File: src/rtl/program_loader.sv
// Boot-time copy engine: streams a program image out of the BIOS ROM into
// instruction RAM, then flips changeSource so fetch moves from BIOS to RAM.
module program_loader #(
  parameter int DATA_WIDTH = 32,
  parameter int ADDR_WIDTH = 10
) (
  input  logic                  clock,
  input  logic                  rst,
  input  logic                  start,
  input  logic [ADDR_WIDTH-1:0] progLength,
  output logic [DATA_WIDTH-1:0] biosAddress,
  input  logic [DATA_WIDTH-1:0] biosData,
  output logic [ADDR_WIDTH-1:0] ramAddress,
  output logic [DATA_WIDTH-1:0] ramData,
  output logic                  ramWrite,
  output logic                  busy,
  output logic                  done,
  output logic                  changeSource,
  output logic [DATA_WIDTH-1:0] checksum,
  output logic [2:0]            state_dbg
);

  typedef enum logic [2:0] {
    S_IDLE    = 3'd0,
    S_READ    = 3'd1,
    S_CAPTURE = 3'd2,
    S_WRITE   = 3'd3,
    S_DONE    = 3'd4
  } state_t;

  state_t                state, state_nxt;
  logic [ADDR_WIDTH-1:0] idx, idx_nxt;
  logic [ADDR_WIDTH-1:0] len, len_nxt;
  logic [ADDR_WIDTH-1:0] idx_inc;
  logic [DATA_WIDTH-1:0] bios_addr_nxt;
  logic [ADDR_WIDTH-1:0] ram_addr_nxt;
  logic [DATA_WIDTH-1:0] ram_data_nxt;
  logic                  ram_wr_nxt;
  logic                  busy_nxt;
  logic                  done_nxt;
  logic                  chg_src_nxt;
  logic [DATA_WIDTH-1:0] checksum_nxt;

  assign state_dbg = state;
  // Length is capped at 2^ADDR_WIDTH-1, so idx+1 never wraps.
  assign idx_inc   = idx + ADDR_WIDTH'(1);

  always_ff @(posedge clock or posedge rst) begin
    if (rst) begin
      state        <= S_IDLE;
      idx          <= '0;
      len          <= '0;
      biosAddress  <= '0;
      ramAddress   <= '0;
      ramData      <= '0;
      ramWrite     <= 1'b0;
      busy         <= 1'b0;
      done         <= 1'b0;
      changeSource <= 1'b0;
      checksum     <= '0;
    end else begin
      state        <= state_nxt;
      idx          <= idx_nxt;
      len          <= len_nxt;
      biosAddress  <= bios_addr_nxt;
      ramAddress   <= ram_addr_nxt;
      ramData      <= ram_data_nxt;
      ramWrite     <= ram_wr_nxt;
      busy         <= busy_nxt;
      done         <= done_nxt;
      changeSource <= chg_src_nxt;
      checksum     <= checksum_nxt;
    end
  end

  always_comb begin
    state_nxt     = state;
    idx_nxt       = idx;
    len_nxt       = len;
    bios_addr_nxt = biosAddress;
    ram_addr_nxt  = ramAddress;
    ram_data_nxt  = ramData;
    ram_wr_nxt    = 1'b0;
    busy_nxt      = busy;
    done_nxt      = done;
    chg_src_nxt   = changeSource;
    checksum_nxt  = checksum;

    case (state)
      // DONE restarts exactly like IDLE; start is ignored in the busy states.
      S_IDLE, S_DONE: begin
        if (start) begin
          checksum_nxt = '0;
          if (progLength != '0) begin
            len_nxt       = progLength;
            idx_nxt       = '0;
            bios_addr_nxt = '0;
            busy_nxt      = 1'b1;
            done_nxt      = 1'b0;
            chg_src_nxt   = 1'b0;
            state_nxt     = S_READ;
          end else begin
            done_nxt    = 1'b1;
            chg_src_nxt = 1'b1;
            state_nxt   = S_DONE;
          end
        end
      end
      S_READ: begin
        state_nxt = S_CAPTURE;
      end
      S_CAPTURE: begin
        ram_data_nxt = biosData;
        ram_addr_nxt = idx;
        checksum_nxt = checksum ^ biosData;
        ram_wr_nxt   = 1'b1;
        state_nxt    = S_WRITE;
      end
      S_WRITE: begin
        if (idx == len - ADDR_WIDTH'(1)) begin
          busy_nxt    = 1'b0;
          done_nxt    = 1'b1;
          chg_src_nxt = 1'b1;
          state_nxt   = S_DONE;
        end else begin
          idx_nxt       = idx_inc;
          bios_addr_nxt = DATA_WIDTH'(idx_inc);
          state_nxt     = S_READ;
        end
      end
      default: begin
        state_nxt = S_IDLE;
      end
    endcase
  end

endmodule

File: config.mk
export PLATFORM = asap7
export DESIGN_NAME = program_loader
export DESIGN_NICKNAME = d
export VERILOG_FILES = /design/src/rtl/program_loader.sv
export SDC_FILE = /design/constraint.sdc
export NUM_CORES = 1
export LEC_CHECK = 0
export ABC_CLOCK_PERIOD_IN_PS = 450
export BUFFER_PORTS_ARGS = -buffer_cell BUFx2_ASAP7_75t_R
export CAP_MARGIN = 20
export CORE_UTILIZATION = 30
export CORNER = TC
export CTS_BUF_LIST = BUFx8_ASAP7_75t_R
export DETAILED_ROUTE_END_ITERATION = 12
export GPL_TIMING_DRIVEN = 0
export SYNTH_ARGS = -nofsm -noshare
export SYNTH_HDL_FRONTEND = slang
export SYNTH_SLANG_ARGS = --single-unit
export TNS_END_PERCENT = 10
File: constraint.sdc
# times in ps, capacitances in fF
create_clock -name clock -period 450 [get_ports clock]
set_input_delay 90 -clock clock [delete_from_list [all_inputs] [get_ports clock]]
set_output_delay 90 -clock clock [all_outputs]
set_load 0.5 [all_outputs]
==> results of run 1 <==
==> path summary, 6_finish.rpt <==
check                                              to
max reg2reg                biosAddress[6]$_DFFE_PP0P_
min                          checksum[17]$_DFFE_PP0P_
min reg2reg                          busy$_DFFE_PP0P_
min in group clock                 len[4]$_DFFE_PP0P_
max                        biosAddress[6]$_DFFE_PP0P_
max in group asynchronous  biosAddress[9]$_DFFE_PP0P_
==> flip-flops by register name, summed over array words and instances, names as in the netlist <==
signal,flops
checksum,32
ramData,32
biosAddress,10
len,10
ramAddress,10
state_dbg,3
busy,1
changeSource,1
ramWrite,1
==> power by group <==
| part | switching, mW | leakage, nW | total (mW) | internal (mW) |
|---|---|---|---|---|
| combinational | 0.334 | 50.4 | 0.722 | 0.388 |
| clock | 0.105 | 2.98 | 0.183 | 0.0778 |
| sequential | 0.0610 | 17.4 | 0.477 | 0.416 |
| total | 0.500 | 70.8 | 1.38 | 0.882 |
==> through the flow <==
stage	hold slack, ps	cell area [um^2]	instances
2_1_floorplan	55.16	83.34	696
3_3_place_gp	57.32	96.62	949
3_5_place_dp	59.01	97.41	951
4_1_cts	43.96	100.3	967
5_1_grt	44.03	100.3	967
6_report	44.65	100.3	967
==> area by class of cell <==
cell class	count	area share, %
clock inverter	7	1.308
tie	122	5.321
clock buffer	9	1.570
multi-input combinational	300	30.70
buffer	49	3.780
timing repair buffer	137	10.57
sequential	100	37.80
inverter	125	5.524
tap	118	3.431
==> cells in the final DEF, fill, tap and decap left out, types with 3 or more instances in the layout <==
cell type and n:
CKINVDCx5p33 3, INVx2 3, AO21x1 18, OA21x2 57
AND3x1 41, NOR2x1 4, DFFASRHQNx1 100, OR4x1 3
OR3x1 4, NAND2x1 50, BUFx8 9, AOI21x1 10
INVx1 121, BUFx2 177, AND4x1 5, XOR2x2 5
OR2x2 38, BUFx3 5, OA211x2 27, TIELOx1 22
OAI21x1 3, AND2x2 5, TIEHIx1 100, AOI211x1 3
AO32x1 5, XNOR2x2 4
==> worst max-delay path, cell delays in order (launching register included) <==
cell and delay, ps:
DFFASRHQNx1 79, AND4x2 48, XNOR2x2 42, OA33x2 43, AOI22x1 28, BUFx6f 30, AND4x1 33, AO211x2 23
==> kinds of logic (layout without fill, tap and decap cells) <==
kind of cell	count (synthesis)	after routing	share of synthesized area, %
xor gates and xnor gates	11	11	2.296
DFF	100	100	48.54
and+or+nand+nor	154	154	17.77
other	2	122	0.1120
AOI/OAI and AO/OA	135	135	19.36
buffers and inverters	174	327	11.91
==> layer usage <==
layer | track usage, % | vias up | routed length [um]
M6 | 0 | 0 | 0
M4 | 2.304 | 98 | 170
M3 | 13.32 | 326 | 844
M1 | - | 2229 | -
M7 | 0 | - | 0
M5 | 2.643 | 0 | 90
M2 | 15.83 | 3139 | 742
==> impl_metrics.env, run 1 <==
export IMPL_drt_vias_per_instance=5.990
export IMPL_grt_overflow_total=0
export IMPL_multi_input_area_um2=30.79
export IMPL_grt_pass1_vias=5463
export IMPL_wire_per_inst_um=1.910
export IMPL_h_tree_depth=3
export IMPL_die_h_um=18.13
export IMPL_power_mw=1.382
export IMPL_place_gp_congestion=0.5336
export IMPL_ys_top_cells_by_area="DFFASRHQNx1 (49%), OA21x2 (7.4%), INVx1 (6.8%)"
export IMPL_slew_viol_final=0
export IMPL_slew_headroom_pct=75.53
export IMPL_final_hold_viol_count=0
export IMPL_end_kind="flip-flop"
export IMPL_syn_to_final_growth_pct=28.44
export IMPL_cts_setup_buffers=0
export IMPL_fin_ws_ps=107.1
export IMPL_synth_seq_cells=100
export IMPL_critPathMaxFanout=10
export IMPL_period_minus_slack_ps=342.9
export IMPL_floorplan_initialDensity_pct=30.46
export IMPL_hpwl_um=1418
export IMPL_synth_cells=576
export IMPL_required_ps=492
export IMPL_max_freq_ghz=2.916
export IMPL_nNetsFinal=889
export IMPL_fillers=1341
export IMPL_tns_ps=0
export IMPL_fin_crit_sh_pct=76.20
export IMPL_p_leak_nw=70.77
export IMPL_num_vias=5792
export IMPL_ys_seq_area_share_pct=48.54
export IMPL_path_class="flip-flop to flip-flop"
export IMPL_synth_top_cell_area_share_pct=48.54
export IMPL_routed_wl_um=1847
export IMPL_grt_max_degree=44
export IMPL_power_density_nw_per_um2=13780
export IMPL_io_pins=158
export IMPL_rrSetupSlack_ps=107
export IMPL_cts_tree="built"
export IMPL_firstDrtPassIters=4
export IMPL_numCtsBuffers=9
export IMPL_drtAntennaViolNets=0
export IMPL_initialDrtViolationCount=119
export IMPL_worstPathArrival_ps=385
export IMPL_num_antenna_cells=0
export IMPL_synth_main_ff_cell="DFFASRHQNx1"
export IMPL_status="complete, no violations"
export IMPL_synthMostInstantiatedCell="INVx1"
export IMPL_rsz0062_at_grt="false"
export IMPL_netlist_area_um2=78.09
export IMPL_clk_pin_slew_ps=21
export IMPL_ys_warn_count=1
export IMPL_skew_ps=3.789
export IMPL_synthDistinctLibCells=39
export IMPL_maxCapViolations=0
export IMPL_drive_gt1_share_pct=41.58
export IMPL_tightest_slew_ps=78.30
export IMPL_cp_start_kind="flip-flop"
export IMPL_fp_dieArea_um2=328.8
export IMPL_ys_top_cells_by_count="INVx1 (122), DFFASRHQNx1 (100), OA21x2 (57)"
export IMPL_grt_pass1_wl_um=2839
export IMPL_core_um2=256.3
export IMPL_syn_avg_cell_area_um2=0.1356
export IMPL_fin_util_pct=39.13
export IMPL_holdBufCountCts=0
export IMPL_rows=59
export IMPL_die_w_um=18.13
export IMPL_cts_sinks=100
export IMPL_setup_viol=0
export IMPL_clk_path_buf_depth=2
export IMPL_clock_latency_ps=57
export IMPL_port_buffers=135
export IMPL_grt_use_total_pct=6.914
export IMPL_regArea_um2=37.91
export IMPL_r2r_start="len[5]$_DFFE_PP0P_"
export IMPL_worstHoldPathType="input pin to asynchronous set/reset pin"
export IMPL_root_buffer="BUFx8"
export IMPL_cts_resized=0
export IMPL_r2r_cells=7
export IMPL_pre_cts_ws_ps=81.65
export IMPL_cp_startpoint="len[5]$_DFFE_PP0P_"
export IMPL_async_flop_share_pct=100.0
export IMPL_yosysTopAreaCell="DFFASRHQNx1"
export IMPL_drc=0
export IMPL_ir_worst_vdd_v=0.003483
(Power assumes the default switching activity.)
==> inputs of run 2 (changes only) <==
--- a/config.mk
+++ b/config.mk
@@ -5,7 +5,7 @@
 export SDC_FILE = /design/constraint.sdc
 export NUM_CORES = 1
 export LEC_CHECK = 0
-export ABC_CLOCK_PERIOD_IN_PS = 450
+export ABC_CLOCK_PERIOD_IN_PS = 310
 export BUFFER_PORTS_ARGS = -buffer_cell BUFx2_ASAP7_75t_R
 export CAP_MARGIN = 20
 export CORE_UTILIZATION = 30
==> constraint.sdc (replaced) <==
# times in ps, capacitances in fF
create_clock -name clock -period 310 [get_ports clock]
set_input_delay 62 -clock clock [delete_from_list [all_inputs] [get_ports clock]]
set_output_delay 62 -clock clock [all_outputs]
set_load 0.5 [all_outputs]
==> run 2 against run 1 <==
The run now ends with negative setup slack unresolved. Non-clock buffer count grew 14. Cell count grew 1.4%. Setup slack lost 120 ps. Fmax grew 6.6%. Sequential share of layout area shrank 0.50 points. Total power grew 48%.
==> impl_metrics.env, run 2 (synthesis gave the netlist of run 1 again) <==
export IMPL_place_gp_congestion=0.5303
export IMPL_wire_per_inst_um=1.915
export IMPL_slew_headroom_pct=62.98
export IMPL_drive_gt1_share_pct=42.99
export IMPL_cts_tree="built"
export IMPL_io_pins=158
export IMPL_critPathMaxFanout=5
export IMPL_worstHoldPathType="input pin to asynchronous set/reset pin"
export IMPL_critPathSlowestCell="DFFASRHQNx1"
export IMPL_die_w_um=18.13
export IMPL_slew_viol_final=0
export IMPL_busiest_layer="M2"
export IMPL_power_density_nw_per_um2=20150
export IMPL_reg_largest_list="checksum (32), ramData (32)"
export IMPL_syn_to_final_growth_pct=30.17
export IMPL_ir_worst_vdd_v=0.004711
export IMPL_setup_viol=8
export IMPL_die_h_um=18.13
export IMPL_grt_max_degree=36
export IMPL_crit_family="compound AO/OA/AOI/OAI gates"
export IMPL_root_buffer="BUFx8"
export IMPL_rows=59
export IMPL_floorplan_initialDensity_pct=30.46
export IMPL_h_tree_depth=3
export IMPL_holdBufCountCts=0
export IMPL_numCtsBuffers=9
export IMPL_drc=0
export IMPL_core_um2=256.3
export IMPL_switchingPower_mw=0.7385
export IMPL_grt_util_m3_pct=13.71
export IMPL_routed_wl_um=1879
export IMPL_initialDrtViolationCount=107
export IMPL_cts_sinks=100
export IMPL_fin_ws_ps=-11.64
export IMPL_fp_dieArea_um2=328.8
export IMPL_gr_usage_m2_pct=15.96
export IMPL_port_buffers=135
export IMPL_multi_input_area_um2=30.88
export IMPL_end_kind="flip-flop"
export IMPL_pre_cts_ws_ps=-33.76
export IMPL_clk_pin_slew_ps=23
export IMPL_fin_crit_sh_pct=103.8
export IMPL_drt_vias_per_instance=6.005
export IMPL_p_sw_share_pct=36.05
export IMPL_skew_ps=4.334
export IMPL_fillers=1396
export IMPL_num_antenna_cells=0
export IMPL_cp_cell_sequence="AND4x2, XNOR2x2, OA33x2, AOI22x1, BUFx6f, AND4x1, AO211x2"
export IMPL_nNetsFinal=903
export IMPL_critPathMaxStageDelay_ps=71
export IMPL_dp_cells=951
export IMPL_final_instance_count_excl_fill=981
export IMPL_p_comb_share_pct=53.4
export IMPL_p_leak_nw=73.27
export IMPL_pwr_share_seq_pct=33.6
export IMPL_tns_ps=-41.82
export IMPL_grt_use_total_pct=6.993
export IMPL_period_minus_slack_ps=321.6
export IMPL_fin_util_pct=39.65
export IMPL_final_common_cell="BUFx2"
export IMPL_final_hold_viol_count=0
export IMPL_grt_pass1_wl_um=2872
export IMPL_required_ps=352
export IMPL_firstDrtPassIters=4
export IMPL_p_clk_share_pct=13.0
export IMPL_tightest_slew_ps=118.5
export IMPL_maxCapViolations=0
export IMPL_final_cell_mix="BUFx2 (175), INVx1 (120), DFFASRHQNx1 (100), TIEHIx1 (100), OA21x2 (57)"
export IMPL_p_int_mw=1.310
export IMPL_grt_overflow_total=0
export IMPL_max_freq_ghz=3.109
export IMPL_regArea_um2=37.91
export IMPL_cp_start_kind="flip-flop"
export IMPL_worstPathArrival_ps=364
export IMPL_rsz0062_at_grt="true"
export IMPL_use_m4_pct=2.520
export IMPL_num_vias=5891
export IMPL_clk_path_buf_depth=2
export IMPL_violations="negative setup slack"
export IMPL_critPathBufInv=1
export IMPL_path_class="flip-flop to flip-flop"
export IMPL_drtAntennaViolNets=0
export IMPL_hpwl_um=1432
export IMPL_grt_pass1_vias=5585
export IMPL_clock_latency_ps=57
export IMPL_status="finished, violations left"
run 2: area by class of cell:
type                    instances  area share, %
flip-flops and latches        100          37.29
multi-input cells             300          30.38
repair buffers                151          11.57
inverters                     125          5.465
tie cells                     122          5.250
plain buffers                  49          3.815
well taps                     118          3.385
clock buffers                   9          1.549
clock inverters                 7          1.291
run 2: routing by layer:
layer	wire [um]	vias up	share of wire [%]
M7	0	-	0
M5	84	0	4.5
M4	160	95	8.5
M2	758	3235	40
M3	875	303	47
M1	-	2258	-
M6	0	0	0
run 2: final timing paths:
check	from	end	slack, ps	cells after the start
max in group asynchronous	rst	ramAddress[6]$_DFFE_PP0P_	177	4
min	rst	checksum[23]$_DFFE_PP0P_	19	2
min in group clock	progLength[4]	len[4]$_DFFE_PP0P_	26	2
max reg2reg	len[4]$_DFFE_PP0P_	biosAddress[6]$_DFFE_PP0P_	-12	7
max	len[4]$_DFFE_PP0P_	biosAddress[6]$_DFFE_PP0P_	-12	7
min reg2reg	busy$_DFFE_PP0P_	busy$_DFFE_PP0P_	57	1
run 2: timing repair:
item | 4_1_cts | 5_1_grt
endpoints found under the setup margin | 33 | 20
resized for setup | 6 | 4
cloned | 1 | 0
setup buffers | 12 | 1
pin swaps | 7 | 9
run 2: worst register-to-register path, stage delays in order, from the launching register on:
cell         delay (ps)
DFFASRHQNx1          71
AND4x2               44
XNOR2x2              40
OA33x2               41
AOI22x1              29
BUFx6f               26
AND4x1               32
AO211x2              23
run 2: through the flow:
step           cell area, um^2  hold WS [ps]  power [mW]
6_report                 101.7         18.95       2.049
5_1_grt                  101.7         22.01       2.140
4_1_cts                  101.5         24.71       2.063
3_5_place_dp             97.29         57.67       1.768
3_3_place_gp             96.64         57.49       1.756
2_1_floorplan            83.35         55.16       1.473
run 2: power groups by stage:
| stage | Clock (mW) | Combinational, mW | Sequential (mW) |
|---|---|---|---|
| 3_5_place_dp | 0 | 1.06 | 0.704 |
| 2_1_floorplan | 0 | 0.779 | 0.694 |
| 6_report | 0.267 | 1.09 | 0.687 |
| 3_3_place_gp | 0 | 1.05 | 0.703 |
| 5_1_grt | 0.283 | 1.16 | 0.697 |
| 4_1_cts | 0.272 | 1.10 | 0.689 |
